[config.mk]
export PLATFORM = asap7
export DESIGN_NAME = regfile_banked
export DESIGN_NICKNAME = d
export VERILOG_FILES = /design/src/rtl/regfile_pkg.sv /design/src/rtl/regfile_banked_idu16.sv /design/src/rtl/regfile_banked.sv
export SDC_FILE = /design/constraint.sdc
export NUM_CORES = 1
export LEC_CHECK = 0
export ABC_AREA = 1
export BUFFER_PORTS_ARGS = -buffer_cell BUFx2_ASAP7_75t_R
export CAP_MARGIN = 20
export CORE_MARGIN = 0.5
export CORE_UTILIZATION = 62
export CORNER = BC
export CTS_CLUSTER_SIZE = 12
export DETAILED_ROUTE_END_ITERATION = 10
export PLACE_DENSITY_LB_ADDON = 0.08
export SLEW_MARGIN = 40
export SYNTH_ARGS = -nofsm -noshare
export SYNTH_HDL_FRONTEND = slang
export SYNTH_SLANG_ARGS = --single-unit
[constraint.sdc]
# times in ps, capacitances in fF
create_clock -name clk -period 421 [get_ports clk]
set_input_delay 84.2 -clock clk [delete_from_list [all_inputs] [get_ports clk]]
set_output_delay 84.2 -clock clk [all_outputs]
set_load 2 [all_outputs]
[src/rtl/regfile_pkg.sv]
// Shared definitions for the banked register file: pair indices, flag bit
// positions and the address-width helper.
package regfile_pkg;

    localparam int IDX_BC = 0;
    localparam int IDX_DE = 1;
    localparam int IDX_HL = 2;
    localparam int IDX_SP = 3;
    localparam int IDX_PC = 4;
    localparam int IDX_A  = 5;

    localparam int NUM_PAIRS_DEF = 6;

    // Keep at least one index bit even for a single-pair configuration.
    function automatic int addr_w(input int n);
        return (n > 1) ? $clog2(n) : 1;
    endfunction

    localparam int AW = addr_w(NUM_PAIRS_DEF);

    localparam int FLAG_Z = 7;
    localparam int FLAG_N = 6;
    localparam int FLAG_H = 5;
    localparam int FLAG_C = 4;

endpackage

[src/rtl/regfile_banked_idu16.sv]
// Increment/decrement unit: combinational +/-1 that wraps modulo 2^W.
module idu16 #(
    parameter int W = 16
) (
    input  logic [W-1:0] a,
    input  logic         dec,
    output logic [W-1:0] y
);

    assign y = dec ? (a - W'(1)) : (a + W'(1));

endmodule

[src/rtl/regfile_banked.sv]
// Register file of 16-bit pairs with byte write enables, multiple read ports,
// optional write-to-read bypass, masked flag register and an IDU.
module regfile_banked
    import regfile_pkg::*;
#(
    parameter int                      BYTE_W         = 8,
    parameter int                      NUM_PAIRS      = 6,
    parameter int                      NUM_RD         = 2,
    parameter int                      BYPASS         = 1,
    parameter int                      SP_IDX         = IDX_SP,
    parameter logic [2*BYTE_W-1:0]     SP_RESET       = 16'hFFFE,
    parameter logic [BYTE_W-1:0]       FLAG_ZERO_MASK = 8'h0F,
    localparam int                     RAW            = addr_w(NUM_PAIRS),
    localparam int                     PW             = 2*BYTE_W
) (
    input  logic                    clk,
    input  logic                    rst,
    input  logic [1:0]              wr_en,
    input  logic [RAW-1:0]          wr_reg,
    input  logic [PW-1:0]           wr_data,
    input  logic [NUM_RD*RAW-1:0]   rd_reg,
    output logic [NUM_RD*PW-1:0]    rd_data,
    input  logic                    flag_we,
    input  logic [BYTE_W-1:0]       flag_mask,
    input  logic [BYTE_W-1:0]       flag_data,
    output logic [BYTE_W-1:0]       rd_flag,
    input  logic                    idu_en,
    input  logic                    idu_dec,
    input  logic [RAW-1:0]          idu_reg,
    output logic [PW-1:0]           idu_old
);

    logic [PW-1:0]     pair_q [NUM_PAIRS];
    logic [PW-1:0]     pair_d [NUM_PAIRS];
    logic [BYTE_W-1:0] flag_q;
    logic [BYTE_W-1:0] flag_d;
    logic [PW-1:0]     idu_new;
    logic              wr_hit;
    logic [RAW-1:0]    rd_idx;
    logic [PW-1:0]     rd_val;

    assign wr_hit = (|wr_en) && (int'(wr_reg) < NUM_PAIRS);

    always_comb begin
        idu_old = '0;
        if (int'(idu_reg) < NUM_PAIRS) idu_old = pair_q[idu_reg];
    end

    idu16 #(.W(PW)) u_idu (
        .a   (idu_old),
        .dec (idu_dec),
        .y   (idu_new)
    );

    // IDU result lands first so that enabled port-write bytes override it.
    always_comb begin
        for (int i = 0; i < NUM_PAIRS; i++) begin
            pair_d[i] = pair_q[i];
            if (idu_en && idu_reg == RAW'(i)) pair_d[i] = idu_new;
            if (wr_reg == RAW'(i)) begin
                if (wr_en[1]) pair_d[i][PW-1:BYTE_W] = wr_data[PW-1:BYTE_W];
                if (wr_en[0]) pair_d[i][BYTE_W-1:0]  = wr_data[BYTE_W-1:0];
            end
        end
    end

    always_comb begin
        flag_d = flag_q;
        if (flag_we) flag_d = (flag_q & ~flag_mask) | (flag_data & flag_mask);
        flag_d = flag_d & ~FLAG_ZERO_MASK;
    end

    assign rd_flag = flag_q;

    // Bypass forwards only port-write bytes, never the IDU result.
    always_comb begin
        rd_data = '0;
        rd_idx  = '0;
        rd_val  = '0;
        for (int k = 0; k < NUM_RD; k++) begin
            rd_idx = rd_reg[k*RAW +: RAW];
            rd_val = '0;
            if (int'(rd_idx) < NUM_PAIRS) rd_val = pair_q[rd_idx];
            if (BYPASS != 0 && wr_hit && rd_idx == wr_reg) begin
                if (wr_en[1]) rd_val[PW-1:BYTE_W] = wr_data[PW-1:BYTE_W];
                if (wr_en[0]) rd_val[BYTE_W-1:0]  = wr_data[BYTE_W-1:0];
            end
            rd_data[k*PW +: PW] = rd_val;
        end
    end

    always_ff @(posedge clk or negedge rst) begin
        if (!rst) begin
            for (int i = 0; i < NUM_PAIRS; i++) begin
                pair_q[i] <= (i == SP_IDX) ? SP_RESET : '0;
            end
            flag_q <= '0;
        end else begin
            for (int i = 0; i < NUM_PAIRS; i++) begin
                pair_q[i] <= pair_d[i];
            end
            flag_q <= flag_d;
        end
    end

endmodule
Word-level counts from Yosys, hierarchy flattened. Cells that the tools add are included.

Eq/ne operators: 12. $add $sub $neg: 2. Bitwise operators: 7. Order comparisons: 7. Multiplexer cells: 43. Reduce and logical (&&, ||, !) cells: 12.

Operator list (number): $mux 16 (24); $bmux 16 s3 (3); $mux 8 (16); $add 16x1->16 const B (1); $and 8x8->8 (2); $sub 16x1->16 const B (1); $eq 3x2->1 const B (4); $eq 3x3->1 const B (4); $ge 4x4->1 const B (3); $lt 3x3->1 const B (4); $not 3->4 (3); $logic_and 1x1->1 (9); $not 8->8 (1); $or 8x8->8 (1); $eq 3x1->1 const B (2); $eq 3x3->1 (2); $logic_not 3->1 (2); $reduce_or 2->1 (1).

Register bits: 100. Bits of input ports: 51. Output and inout port bits: 56.

Depth between registers and ports, before layout. Gate-level depths: netlist of run 1.

Depth after elaboration: 10. Depth in mapped cells: 18.

Hierarchy. Synthesis of run 1 repeated with hierarchy kept, for this count alone.

Cell total of the unflattened synthesis: 1418. Area, all modules: 165.570 um^2.

By module, submodules not included: regfile_banked (cells an instance 1254, seq. area each 37.908 um^2, area an instance 147.739 um^2, times used 1); idu16 (cells an instance 164, seq. area each 0.000 um^2, area an instance 17.831 um^2, times used 1).

Least setup slack after synthesis of run 1. No wires, ideal clock.

Path type: in2reg. Start: in idu_reg[0]. End: reg pair_q[58] in the netlist's numbering. Setup slack: 80.2 ps. Arrival: 325.8 ps. Stages on the path: 16. Path through: BUFx12f BUFx12f BUFx12f NAND2x1 AOI21x1 OAI21x1 NAND2x2 INVx1 FAx1 NAND3x1 OAI21x1 AOI21x1 NOR2x1 NOR3x1 OAI21x1 AOI21x1.

RTL lines: from (decl) (line regfile_banked.sv:29) `input logic [RAW-1:0] idu_reg,`; to (signal, indexed assignment) (line regfile_banked.sv:95) `pair_q[i] <= (i == SP_IDX) ? SP_RESET : '0;`; to (signal, indexed assignment) (line regfile_banked.sv:100) `pair_q[i] <= pair_d[i];`; to (decl) (line regfile_banked.sv:33) `logic [PW-1:0] pair_q [NUM_PAIRS];`.

Worst setup path in the final report of run 1.
Start: in wr_reg[2]. End: out rd_data[25].

Word-level cells in the longest chain between the ends: 4. Elaborated cells on any way between the ends: 5. Those cells by class: order compare (1); eq/ne (1); mux (1); reduce/logical (2).

Ends and longest elaborated chain: from (decl) (line regfile_banked.sv:19) `input logic [RAW-1:0] wr_reg,`; $lt 3x3->1 (line regfile_banked.sv:42) `assign wr_hit = (|wr_en) && (int'(wr_reg) < NUM_PAIRS);`; $logic_and 1x1->1 (line regfile_banked.sv:42); $logic_and 1x1->1 * (line regfile_banked.sv:84) `if (BYPASS != 0 && wr_hit && rd_idx == wr_reg) begin`; $mux 16 * (line regfile_banked.sv:84); to (decl) (line regfile_banked.sv:22) `output logic [NUM_RD*PW-1:0] rd_data,`.

Every way passes the cells marked *; elsewhere a longest branch is shown, timed or not.

==> results of run 1 <==
stage by stage:
| stage | std cells | utilization [%] | setup slack [ps] | hold slack, ps |
|---|---|---|---|---|
| 2_1_floorplan | 1458 | - | 80.2 | 52.4 |
| 3_3_place_gp | 1607 | 67.2 | 26.4 | 47.9 |
| 3_5_place_dp | 1607 | 67.2 | 23.6 | 47.7 |
| 4_1_cts | 1622 | 67.9 | 31.8 | 46.9 |
| 5_1_grt | 1622 | 67.9 | 21.0 | 45.2 |
| 6_report | 1622 | 67.9 | 27.1 | 45.9 |
power by group through the flow:
stage | Sequential, W | Combinational, W | Clock (W)
3_3_place_gp | 0.000589 | 0.000950 | 0
2_1_floorplan | 0.000569 | 0.000826 | 0
3_5_place_dp | 0.000591 | 0.000958 | 0
4_1_cts | 0.000581 | 0.000961 | 0.000225
6_report | 0.000585 | 0.000970 | 0.000228
5_1_grt | 0.000590 | 0.00100 | 0.000234
layer usage:
| layer | track usage (%) | part of all wire [%] | vias to the layer above |
|---|---|---|---|
| M1 | - | - | 4839 |
| M2 | 42.5 | 29 | 7487 |
| M3 | 42.7 | 52 | 1328 |
| M4 | 4.09 | 15 | 179 |
| M5 | 5.20 | 3.9 | 6 |
| M6 | 0 | 0.043 | 2 |
| M7 | 0 | 0.065 | - |
sequential cells by signal, indices dropped and copies added, names as in the netlist:
name,count
pair_q,96
rd_flag,4
final cells by class:
class / instances / area, um2
Sequential cell: 100 / 37.9
Tap cell: 116 / 3.38
Inverter: 142 / 6.39
Clock inverter: 2 / 0.190
Multi-Input combinational cell: 1018 / 105
Fill cell: 1506 / 79.7
Clock buffer: 13 / 1.63
Timing Repair Buffer: 127 / 9.97
Tie cell: 104 / 4.55
logic make-up after synthesis:
logic type,synth area share (%)
xor+xnor,3.15
fa+ha+maj,0.129
simple gates,18.2
compound gates,45.0
other cells,0.0554
flops,24.0
buf+inv,9.43
layout by cell type (no fill, tap or decap), drive strengths merged, types with 6 or more instances in the layout:
master / count
AO21: 292
AOI22: 20
OAI21: 127
AND2: 30
AO22: 32
AOI21: 102
AND3: 47
XOR2: 25
NOR2: 88
OA21: 89
INV: 144
BUF: 140
AO32: 10
DFFASRHQN: 100
TIEHI: 100
NAND2: 122
OR2: 8
XNOR2: 6
final timing paths:
check                                          to  slack (ps)  depth (start not counted)
max reg2reg                  pair_q[26]$_DFF_PN0_         119                         14
min in group asynchronous    pair_q[54]$_DFF_PN0_          55                          1
max                                   rd_data[25]          27                          7
min reg2reg                rd_flag[5]$_DFFE_PN0P_          49                          2
max in group asynchronous    pair_q[39]$_DFF_PN1_         278                          2
min                        rd_flag[4]$_DFFE_PN0P_          46                          3
critical path: stages:
cell,delay (ps)
BUFx2_ASAP7_75t_R,20
INVx1_ASAP7_75t_R,29
OA22x2_ASAP7_75t_R,26
AND4x1_ASAP7_75t_R,60
NAND2x1_ASAP7_75t_R,49
OAI21x1_ASAP7_75t_R,18
BUFx2_ASAP7_75t_R,18
==> Flow_metrics.wiki, run 1 <==
{| class="wikitable"
! Metric !! Value
|-
| Number of placed I/O pins || 107
|-
| Flip-flop cell with the highest count after synthesis || DFFASRHQNx1_ASAP7_75t_R
|-
| Final count of pins violating max slew || 0
|-
| Vias per inst || 8.53
|-
| Maximum number of pins on one net before global-route repair || 51
|-
| Final GP Congestion || 0.630
|-
| Slew at the pin closest to its max-slew limit || 152 ps
|-
| Ranking of synthesized cells by area || DFFASRHQNx1_ASAP7_75t_R (24%), AO21x1_ASAP7_75t_R (16%), OAI21x1_ASAP7_75t_R (9.4%), AOI21x1_ASAP7_75t_R (7.5%), NAND2x1_ASAP7_75t_R (6.2%)
|-
| Data arrival time of the critical path || 310 ps
|-
| Power Dens Cells || 10,600 nW/um2
|-
| Commonest cells in the synthesized netlist || AO21x1_ASAP7_75t_R (291), INVx1_ASAP7_75t_R (135), OAI21x1_ASAP7_75t_R (127)
|-
| Final Hold Vio Count || 0
|-
| DIE HEIGHT || 17.0 um
|-
| Library cells used by synthesis || 40
|-
| Area growth syn-to-layout || 7.06%
|-
| Inserted Clock Buffers || 9
|-
| Placeable core area || 249 um2
|-
| Async set-or-reset flop fraction in the synthesized netlist || 100%
|-
| Crit Path Class || input port to primary output
|-
| Initial cell density of the core || 63.5%
|-
| Total power after layout || 0.00178 W
|-
| Clock sink count || 100
|-
| Sequential fraction of the synthesis area || 24.0%
|-
| Number of register bits inferred by synthesis || 100
|-
| Net switching power figure || 0.000803 W
|-
| Share of power burned in combinational logic || 54.4%
|-
| Sequential fraction of design power || 32.8%
|-
| Count of final setup violators || 0
|-
| Number of buffers on the longest clock path || 2
|-
| Area of the die || 287 um2
|-
| Beginning of the worst hold path || flag_mask[4]
|-
| Result of the run || completed
|-
| RR Startpoint || pair_q[65]$_DFF_PN0_
|-
| Layout net count || 1,554
|-
| Wire per inst || 2.86 um
|-
| Proportion of netlist area held by the largest area contributor || 24.0%
|-
| Detailed-router iteration count before antenna repair || 4
|-
| First DRT Iteration DRCs || 335
|-
| RSZ-0062 raised after global routing || false
|-
| Vias in the first global route || 12,100
|-
| Final cell area excluding filler cells || 169 um2
|-
| Part of the total power dissipated in the clock network || 12.8%
|-
| Count of nets left with antenna violations after detail routing || 0
|-
| Net switching fraction of the power || 45.0%
|-
| Tightest Hold Check Type || input port to flip-flop
|-
| Time the worst path needs with I/O delays and setup || 394 ps
|-
| M4 wirelength from detailed routing || 688 um
|-
| Summed instance area of the synthesized netlist || 158 um2
|-
| Leading cell type by number of instances after synthesis || AO21x1_ASAP7_75t_R
|-
| Clock Skews || 4.81 ps
|-
| ANT cells || 0
|-
| Slew Limit Headroom || 52.5%
|-
| Die outline width || 17.0 um
|-
| GR Util All Layers || 19.5%
|-
| DRC viols || 0
|-
| Number of max-cap violations || 0
|-
| Worst path required time || 337 ps
|-
| Wire length of the first global-routing pass || 6810 um
|-
| Average footprint of a synthesized cell || 0.116 um2
|-
| CTS tree || done
|-
| CTS root buf || BUFx4_ASAP7_75t_R
|-
| Routed via count || 13,800
|-
| Global-route congestion overflow total || 0
|-
| Final WL || 4640 um
|-
| Peak fanout along the critical path || 18
|-
| Post-cts sizing count || 0
|-
| Internal power || 0.000980 W
|-
| Yosys synthesis warning count || 1
|-
| Setup TNS || 0 ps
|-
| Share of layout cells above drive strength 1 || 22.0%
|-
| Cell accounting for the most synthesized area || DFFASRHQNx1_ASAP7_75t_R
|-
| Clock input transition at the sequential cells of the worst setup and hold paths || 24 ps
|-
| Startpoint type of the worst setup path || input port
|-
| Row count || 58
|-
| Leakage power figure || 85.3 nW
|-
| Post-cts hold buffer count || 0
|-
| Placed standard-cell area || 167 um2
|-
| Critical path capture point type || primary output
|-
| WL M3 || 2430 um
|-
| IO Port Bufs || 94
|-
| Number of levels in the clock H-tree || 3
|-
| Number of instances in the synthesized netlist || 1,356
|-
| Critical path launch point || wr_reg[2]
|-
| Total routed wire length on the M2 layer || 1340 um
|-
| Detailed placement HPWL || 3430 um
|-
| Maximum clock frequency || 2.54 GHz
|-
| Peak supply drop || 3330 uV
|-
| Final clock period utilization by the worst path || 93.6%
|-
| Post-CTS setup buffer count || 0
|-
| Source-to-sink clock delay at the later pin of the worst-skew pair || 53 ps
|}
No activity file was read; power rests on OpenSTA's default activity.
==> run 2, diff against run 1 <==
--- a/config.mk
+++ b/config.mk
@@ -5,15 +5,14 @@
 export SDC_FILE = /design/constraint.sdc
 export NUM_CORES = 1
 export LEC_CHECK = 0
-export ABC_AREA = 1
 export BUFFER_PORTS_ARGS = -buffer_cell BUFx2_ASAP7_75t_R
 export CAP_MARGIN = 20
 export CORE_MARGIN = 0.5
-export CORE_UTILIZATION = 62
+export CORE_UTILIZATION = 61
 export CORNER = BC
 export CTS_CLUSTER_SIZE = 12
 export DETAILED_ROUTE_END_ITERATION = 10
-export PLACE_DENSITY_LB_ADDON = 0.08
+export PLACE_DENSITY = 0.79
 export SLEW_MARGIN = 40
 export SYNTH_ARGS = -nofsm -noshare
 export SYNTH_HDL_FRONTEND = slang
==> Flow_metrics.wiki, run 2 <==
{| class="wikitable"
! Metric !! Value
|-
| Time the worst path needs with I/O delays and setup || 371 ps
|-
| Clock Skews || 6.28 ps
|-
| Number of register bits inferred by synthesis || 100
|-
| Setup TNS || 0 ps
|-
| Largest reg by FF count || pair_q
|-
| Detailed placement HPWL || 3050 um
|-
| CTS tree || done
|-
| Async set-or-reset flop fraction in the synthesized netlist || 100%
|-
| Placeable core area || 245 um2
|-
| Highest-count cells in the layout ignoring fill and taps || AO21x1_ASAP7_75t_R (184), NAND2x1_ASAP7_75t_R (134), OA21x2_ASAP7_75t_R (109)
|-
| Global-route M2 utilization || 43.4%
|-
| Critical path capture point type || primary output
|-
| DRC viols || 0
|-
| Leading cell type by number of instances after synthesis || AO21x1_ASAP7_75t_R
|-
| Proportion of netlist area held by the largest area contributor || 25.1%
|-
| Flip-flop cell with the highest count after synthesis || DFFASRHQNx1_ASAP7_75t_R
|-
| Number of instances in the synthesized netlist || 1,252
|-
| Count of nets left with antenna violations after detail routing || 0
|-
| Post-cts hold buffer count || 0
|-
| Peak supply drop || 4750 uV
|-
| Power Dens Cells || 11,000 nW/um2
|-
| Ranking of synthesized cells by area || DFFASRHQNx1_ASAP7_75t_R (25%), AO21x1_ASAP7_75t_R (11%), NAND2x1_ASAP7_75t_R (7.8%), OA21x2_ASAP7_75t_R (7.4%), OA211x2_ASAP7_75t_R (6.7%)
|-
| Core utilization of the finished layout || 66.4%
|-
| Startpoint type of the worst setup path || input port
|-
| Detailed-router iteration count before antenna repair || 4
|-
| Count of final setup violators || 0
|-
| Area growth syn-to-layout || 7.89%
|-
| Result of the run || completed
|-
| Vias per inst || 8.60
|-
| Peak fanout along the critical path || 18
|-
| Library cells used by synthesis || 44
|-
| Flip-flop count of the largest register, all copies and words added || 96
|-
| Yosys synthesis warning count || 1
|-
| Number of placed I/O pins || 107
|-
| DIE HEIGHT || 16.7 um
|-
| Number of fill cells in the layout || 1,402
|-
| Number of buffers on the longest clock path || 2
|-
| Slew at the pin closest to its max-slew limit || 184 ps
|-
| Clock input transition at the sequential cells of the worst setup and hold paths || 28 ps
|-
| Share of layout cells above drive strength 1 || 35.6%
|-
| Crit Path Class || input port to primary output
|-
| Seq. cell area || 37.9 um2
|-
| Slew Limit Headroom || 42.6%
|-
| M4 wirelength from detailed routing || 779 um
|-
| Final clock period utilization by the worst path || 88.0%
|-
| Final count of pins violating max slew || 0
|-
| Post-CTS setup buffer count || 0
|-
| Summed instance area of the synthesized netlist || 151 um2
|-
| Routed via count || 13,000
|-
| Area of the die || 280 um2
|-
| Layout net count || 1,439
|-
| CTS root buf || BUFx4_ASAP7_75t_R
|-
| Post-cts sizing count || 0
|-
| Commonest cells in the synthesized netlist || AO21x1_ASAP7_75t_R (184), NAND2x1_ASAP7_75t_R (134), OA21x2_ASAP7_75t_R (109)
|-
| Row count || 58
|-
| Multi-input gate area || 100 um2
|-
| IO Port Bufs || 94
|-
| Die outline width || 16.7 um
|-
| ANT cells || 0
|-
| GR Util M3 || 33.8%
|-
| Final GP Congestion || 0.621
|-
| Vias in the first global route || 11,000
|-
| Initial cell density of the core || 61.6%
|-
| Cell accounting for the most synthesized area || DFFASRHQNx1_ASAP7_75t_R
|-
| Average footprint of a synthesized cell || 0.121 um2
|-
| First DRT Iteration DRCs || 494
|-
| Maximum clock frequency || 2.70 GHz
|-
| Number of levels in the clock H-tree || 3
|-
| GR Util All Layers || 17.3%
|-
| Total routed wire length on the M2 layer || 1320 um
|-
| WL M3 || 1920 um
|-
| Internal reg-to-reg setup slack || 91 ps
|-
| Inserted Clock Buffers || 9
|-
| Global-route congestion overflow total || 0
|-
| Number of max-cap violations || 0
|-
| Final WL || 4080 um
|-
| Leading cell type in the layout, fill and taps excluded || AO21x1_ASAP7_75t_R
|-
| Wire per inst || 2.71 um
|-
| GR Layer Usage M4 || 5.54%
|-
| Worst path required time || 337 ps
|-
| Wire length of the first global-routing pass || 6090 um
|-
| Leakage power figure || 84.6 nW
|-
| Data arrival time of the critical path || 286 ps
|-
| Source-to-sink clock delay at the later pin of the worst-skew pair || 55 ps
|-
| Maximum number of pins on one net before global-route repair || 101
|-
| Final hold slack || 41.7 ps
|-
| RSZ-0062 raised after global routing || false
|-
| Sequential fraction of the synthesis area || 25.1%
|-
| Most used routing layer in global routing || M2
|-
| Clock sink count || 100
|-
| Final Hold Vio Count || 0
|-
| Tightest Hold Check Type || input port to flip-flop
|}
## run 2: cell types whose count changed after synthesis, sizes merged, moves of 24 or more
cell,change
OA211,+87
AO22,-24
AND2,+40
XOR2,-24
OAI21,-123
AO221,+62
AO21,-106
AOI21,-84
INV,-47
## run 2: cell families (layout without fill, tap and decap cells)
| logic type | count (synthesis) | in the layout | share of synthesized area [%] |
|---|---|---|---|
| DFF | 100 | 100 | 25.1 |
| and+or+nand+nor | 391 | 391 | 23.3 |
| other | 2 | 104 | 0.0579 |
| adders and majority gates | 1 | 1 | 0.135 |
| buffers and inverters | 201 | 239 | 8.52 |
| xor gates and xnor gates | 29 | 29 | 3.11 |
| AOI/OAI and AO/OA | 528 | 528 | 39.8 |
## run 2: final cells by class
| class | instances | share of cell area (%) |
|---|---|---|
| Multi-Input combinational cell | 949 | 61.5 |
| Sequential cell | 100 | 23.3 |
| Timing Repair Buffer | 128 | 6.32 |
| Tie cell | 104 | 2.79 |
| Inverter | 95 | 2.60 |
| Tap cell | 116 | 2.08 |
| Clock inverter | 6 | 0.797 |
| Clock buffer | 10 | 0.671 |
## run 2: worst max-delay path, stage by stage
cell and delay, ps:
BUFx2_ASAP7_75t_R 21, INVx1_ASAP7_75t_R 13, AND2x2_ASAP7_75t_R 34, OA21x2_ASAP7_75t_R 23
AND4x1_ASAP7_75t_R 32, AND2x2_ASAP7_75t_R 26, AO221x1_ASAP7_75t_R 18, OA21x2_ASAP7_75t_R 16
BUFx2_ASAP7_75t_R 15
## run 2: worst paths after layout
check	startpoint	to	cells after the start
max	wr_reg[1]	rd_data[15]	9
min	flag_data[7]	rd_flag[7]$_DFFE_PN0P_	2
max reg2reg	pair_q[32]$_DFF_PN0_	pair_q[58]$_DFF_PN0_	11
min reg2reg	rd_flag[5]$_DFFE_PN0P_	rd_flag[5]$_DFFE_PN0P_	2
max in group asynchronous	rst	pair_q[44]$_DFF_PN1_	2
min in group asynchronous	rst	pair_q[4]$_DFF_PN0_	2
## run 2: power breakdown
part / leakage [nW] / switching, W / internal, W
Clock: 1.37 / 0.000146 / 0.0000759
Combinational: 71.2 / 0.000461 / 0.000524
Sequential: 12.0 / 0.000130 / 0.000461
## run 2: through the flow
stage          cells  setup WS, ps  area, um2  total power, W
2_1_floorplan   1354          35.3        155         0.00141
3_3_place_gp    1492          14.6        161         0.00155
3_5_place_dp    1492          10.7        161         0.00157
4_1_cts         1508          52.3        163         0.00178
5_1_grt         1508          43.6        163         0.00184
6_report        1508          50.4        163         0.00180
## run 2: layer usage
metal / part of all wire, % / up-vias
M2: 32 / 6950
M7: 0 / -
M1: - / 4643
M4: 19 / 87
M6: 0.098 / 0
M3: 47 / 1293
M5: 1.5 / 2
==> run 3, diff against run 2 <==
--- a/config.mk
+++ b/config.mk
@@ -12,8 +12,11 @@
 export CORNER = BC
 export CTS_CLUSTER_SIZE = 12
 export DETAILED_ROUTE_END_ITERATION = 10
+export MAX_ROUTING_LAYER = M5
 export PLACE_DENSITY = 0.79
 export SLEW_MARGIN = 40
 export SYNTH_ARGS = -nofsm -noshare
 export SYNTH_HDL_FRONTEND = slang
+export SYNTH_HIERARCHICAL = 1
+export SYNTH_MINIMUM_KEEP_SIZE = 0
 export SYNTH_SLANG_ARGS = --single-unit
==> Flow_metrics.wiki, run 3 <==
{| class="wikitable"
! Metric !! Value
|-
| Slew at the pin closest to its max-slew limit || 187 ps
|-
| Inserted Clock Buffers || 9
|-
| Final cell area excluding filler cells || 159 um2
|-
| Final WL || 4340 um
|-
| Number of cells on the worst hold path || 2
|-
| Leading cell type by number of instances after synthesis || OA211x2_ASAP7_75t_R
|-
| Wire length of the first global-routing pass || 6350 um
|-
| Peak supply drop || 2770 uV
|-
| Layout net count || 1,439
|-
| Clock sink count || 100
|-
| Post-cts sizing count || 0
|-
| Maximum clock frequency || 2.57 GHz
|-
| Number of buffer and inverter stages on the critical path || 3
|-
| Placed standard-cell area || 158 um2
|-
| Peak fanout along the critical path || 8
|-
| Critical path's largest stage delay || 36 ps
|-
| Slew Limit Headroom || 41.6%
|-
| Detailed-router iteration count before antenna repair || 4
|-
| Sequential fraction of the synthesis area || 25.9%
|-
| IO Port Bufs || 94
|-
| Leakage power figure || 85.4 nW
|-
| Result of the run || completed
|-
| Area of the die || 272 um2
|-
| Final Hold Vio Count || 0
|-
| Number of max-cap violations || 0
|-
| Setup TNS || 0 ps
|-
| Worst path required time || 468 ps
|-
| Number of buffers on the longest clock path || 2
|-
| Vias per inst || 9.02
|-
| Commonest cells in the synthesized netlist || OA211x2_ASAP7_75t_R (177), AO21x1_ASAP7_75t_R (132), INVx1_ASAP7_75t_R (129)
|-
| Yosys synthesis warning count || 33
|-
| Async set-or-reset flop fraction in the synthesized netlist || 100%
|-
| Crit Path Class || input port to flip-flop
|-
| Critical-path top delay cell || OR5x1_ASAP7_75t_R
|-
| Count of nets left with antenna violations after detail routing || 0
|-
| Global-route congestion overflow total || 0
|-
| Area growth syn-to-layout || 8.83%
|-
| Share of layout cells above drive strength 1 || 38.3%
|-
| Detailed placement HPWL || 3120 um
|-
| ANT cells || 0
|-
| R2R depth || 13
|-
| Data arrival time of the critical path || 437 ps
|-
| M4 wirelength from detailed routing || 689 um
|-
| Most used cell along the critical path || OA211x2_ASAP7_75t_R
|-
| Beginning of the worst hold path || flag_data[4]
|-
| First DRT Iteration DRCs || 501
|-
| Vias in the first global route || 11,700
|-
| Post-cts hold buffer count || 0
|-
| GR Layer Usage M4 || 3.27%
|-
| WL M3 || 2160 um
|-
| Highest-count cells in the layout ignoring fill and taps || OA211x2_ASAP7_75t_R (177), AO21x1_ASAP7_75t_R (132), INVx1_ASAP7_75t_R (129)
|-
| GR Util M3 || 39.9%
|-
| DP Worst Slack || -16.4 ps
|-
| Wire per inst || 2.88 um
|-
| Core utilization of the finished layout || 67.1%
|-
| RSZ-0062 raised after global routing || false
|-
| Number of placed I/O pins || 107
|-
| Proportion of netlist area held by the largest area contributor || 25.9%
|-
| Power Dens Cells || 9920 nW/um2
|-
| Terminating pin of the worst hold path || rd_flag[4]$_DFFE_PN0P_
|-
| Startpoint type of the worst setup path || input port
|-
| Ranking of synthesized cells by area || DFFASRHQNx1_ASAP7_75t_R (26%), OA211x2_ASAP7_75t_R (14%), AO21x1_ASAP7_75t_R (7.9%), NAND2x1_ASAP7_75t_R (6.3%), OR4x1_ASAP7_75t_R (5.5%)
|-
| Library cells used by synthesis || 45
|-
| Summed instance area of the synthesized netlist || 147 um2
|-
| Initial cell density of the core || 61.7%
|-
| Tightest Hold Check Type || input port to flip-flop
|-
| DIE HEIGHT || 16.5 um
|-
| Count of final setup violators || 0
|-
| PnR worst setup slack || 31.3 ps
|-
| Number of levels in the clock H-tree || 3
|-
| Flip-flop cell with the highest count after synthesis || DFFASRHQNx1_ASAP7_75t_R
|-
| Leading cell type in the layout, fill and taps excluded || OA211x2_ASAP7_75t_R
|-
| CTS root buf || BUFx4_ASAP7_75t_R
|-
| Most used routing layer in global routing || M2
|-
| Routed via count || 13,600
|-
| Die outline width || 16.5 um
|-
| Crit path cell chain || BUFx2, BUFx6f, NAND2x1, OA211x2, OR4x1, OA21x2, FAx1, INVx1, OR5x1, AO21x1, OA211x2, XNOR2x1, OR5x1, OA211x2, AO21x1
|-
| Row count || 57
|-
| CP Depth || 15
|-
| Top cell family by delay on the critical path || compound AO/OA/AOI/OAI gates
|-
| Final clock period utilization by the worst path || 92.6%
|-
| R2r endpoint || pair_q[60]$_DFF_PN0_
|-
| Flip-flop count of the largest register, all copies and words added || 96
|-
| Post-CTS setup buffer count || 0
|-
| Clock Skews || 4.52 ps
|-
| Critical path capture point type || flip-flop
|-
| Internal reg-to-reg setup slack || 61 ps
|-
| Total routed wire length on the M2 layer || 1260 um
|-
| Clock input transition at the sequential cells of the worst setup and hold paths || 24 ps
|-
| Final count of pins violating max slew || 0
|-
| DRC viols || 0
|-
| Cell accounting for the most synthesized area || DFFASRHQNx1_ASAP7_75t_R
|-
| Largest reg by FF count || pair_q
|-
| Source-to-sink clock delay at the later pin of the worst-skew pair || 52 ps
|-
| GR Util All Layers || 24.9%
|-
| Global-route M2 utilization || 43.4%
|-
| Placeable core area || 238 um2
|-
| Average footprint of a synthesized cell || 0.120 um2
|-
| CTS tree || done
|-
| Final GP Congestion || 0.741
|-
| Time the worst path needs with I/O delays and setup || 390 ps
|-
| Number of instances in the synthesized netlist || 1,225
|-
| RR Startpoint || pair_q[64]$_DFF_PN0_
|-
| Number of register bits inferred by synthesis || 100
|-
| Maximum number of pins on one net before global-route repair || 66
|}
## run 3: changes by cell type after synthesis, moves of 49 or more
| cell | before | now |
|---|---|---|
| OA211x2_ASAP7_75t_R | 87 | 177 |
| AO21x1_ASAP7_75t_R | 184 | 132 |
| OA21x2_ASAP7_75t_R | 109 | 55 |
| AO221x1_ASAP7_75t_R | 62 | 0 |
| AND2x2_ASAP7_75t_R | 70 | 21 |
| OR4x1_ASAP7_75t_R | 9 | 79 |
## run 3: worst register-to-register path: cells and delay by family (launching register included)
kind	cells	stage delay, ps
xor+xnor	1	24
simple gates	4	105
fa+ha+maj	1	21
flops	1	53
buf+inv	1	20
compound gates	6	133
## run 3: cell families after synthesis
| group | count (synthesis) | share of synthesized area, % |
|---|---|---|
| compound gates | 442 | 33.2 |
| simple gates | 401 | 26.3 |
| buf+inv | 252 | 11.4 |
| flops | 100 | 25.9 |
| xor+xnor | 27 | 3.02 |
| other cells | 2 | 0.0597 |
| fa+ha+maj | 1 | 0.139 |
## run 3: cell type report
type / instances / area (um2)
flip-flops and latches: 100 / 37.9
fillers: 1399 / 78.2
clock inverters: 4 / 0.350
repair buffers: 169 / 14.3
inverters: 132 / 5.88
clock buffers: 12 / 1.40
tie cells: 104 / 4.55
well taps: 114 / 3.32
multi-input cells: 871 / 91.8
## run 3: power breakdown
group | switching [W] | leakage (nW) | internal (W)
clock network | 0.000130 | 1.37 | 0.0000877
registers | 0.0000891 | 11.8 | 0.000440
logic | 0.000407 | 72.2 | 0.000428
total | 0.000627 | 85.4 | 0.000955
## run 3: through the flow
| stage | hold slack (ps) | instances | power [W] |
|---|---|---|---|
| 2_1_floorplan | 52.6 | 1327 | 0.00120 |
| 3_3_place_gp | 47.8 | 1490 | 0.00135 |
| 3_5_place_dp | 47.9 | 1490 | 0.00136 |
| 4_1_cts | 43.7 | 1506 | 0.00157 |
| 5_1_grt | 42.3 | 1506 | 0.00162 |
| 6_report | 43.9 | 1506 | 0.00158 |
## run 3: worst max-delay path by stage
stage          slack (ps)       start              endpoint
6_report               31  idu_reg[0]  pair_q[60]$_DFF_PN0_
3_3_place_gp          -13  idu_reg[0]  pair_q[60]$_DFF_PN0_
5_1_grt                27  idu_reg[0]  pair_q[60]$_DFF_PN0_
2_1_floorplan          -5  idu_reg[1]  pair_q[60]$_DFF_PN0_
3_5_place_dp          -16  idu_reg[0]  pair_q[60]$_DFF_PN0_
4_1_cts                36  idu_reg[0]  pair_q[60]$_DFF_PN0_
## run 3: routing by layer
metal,part of all wire [%],up-vias
M5,5.5,0
M4,16,201
M2,29,7136
M1,-,4714
M6,0,0
M7,0,-
M3,50,1533
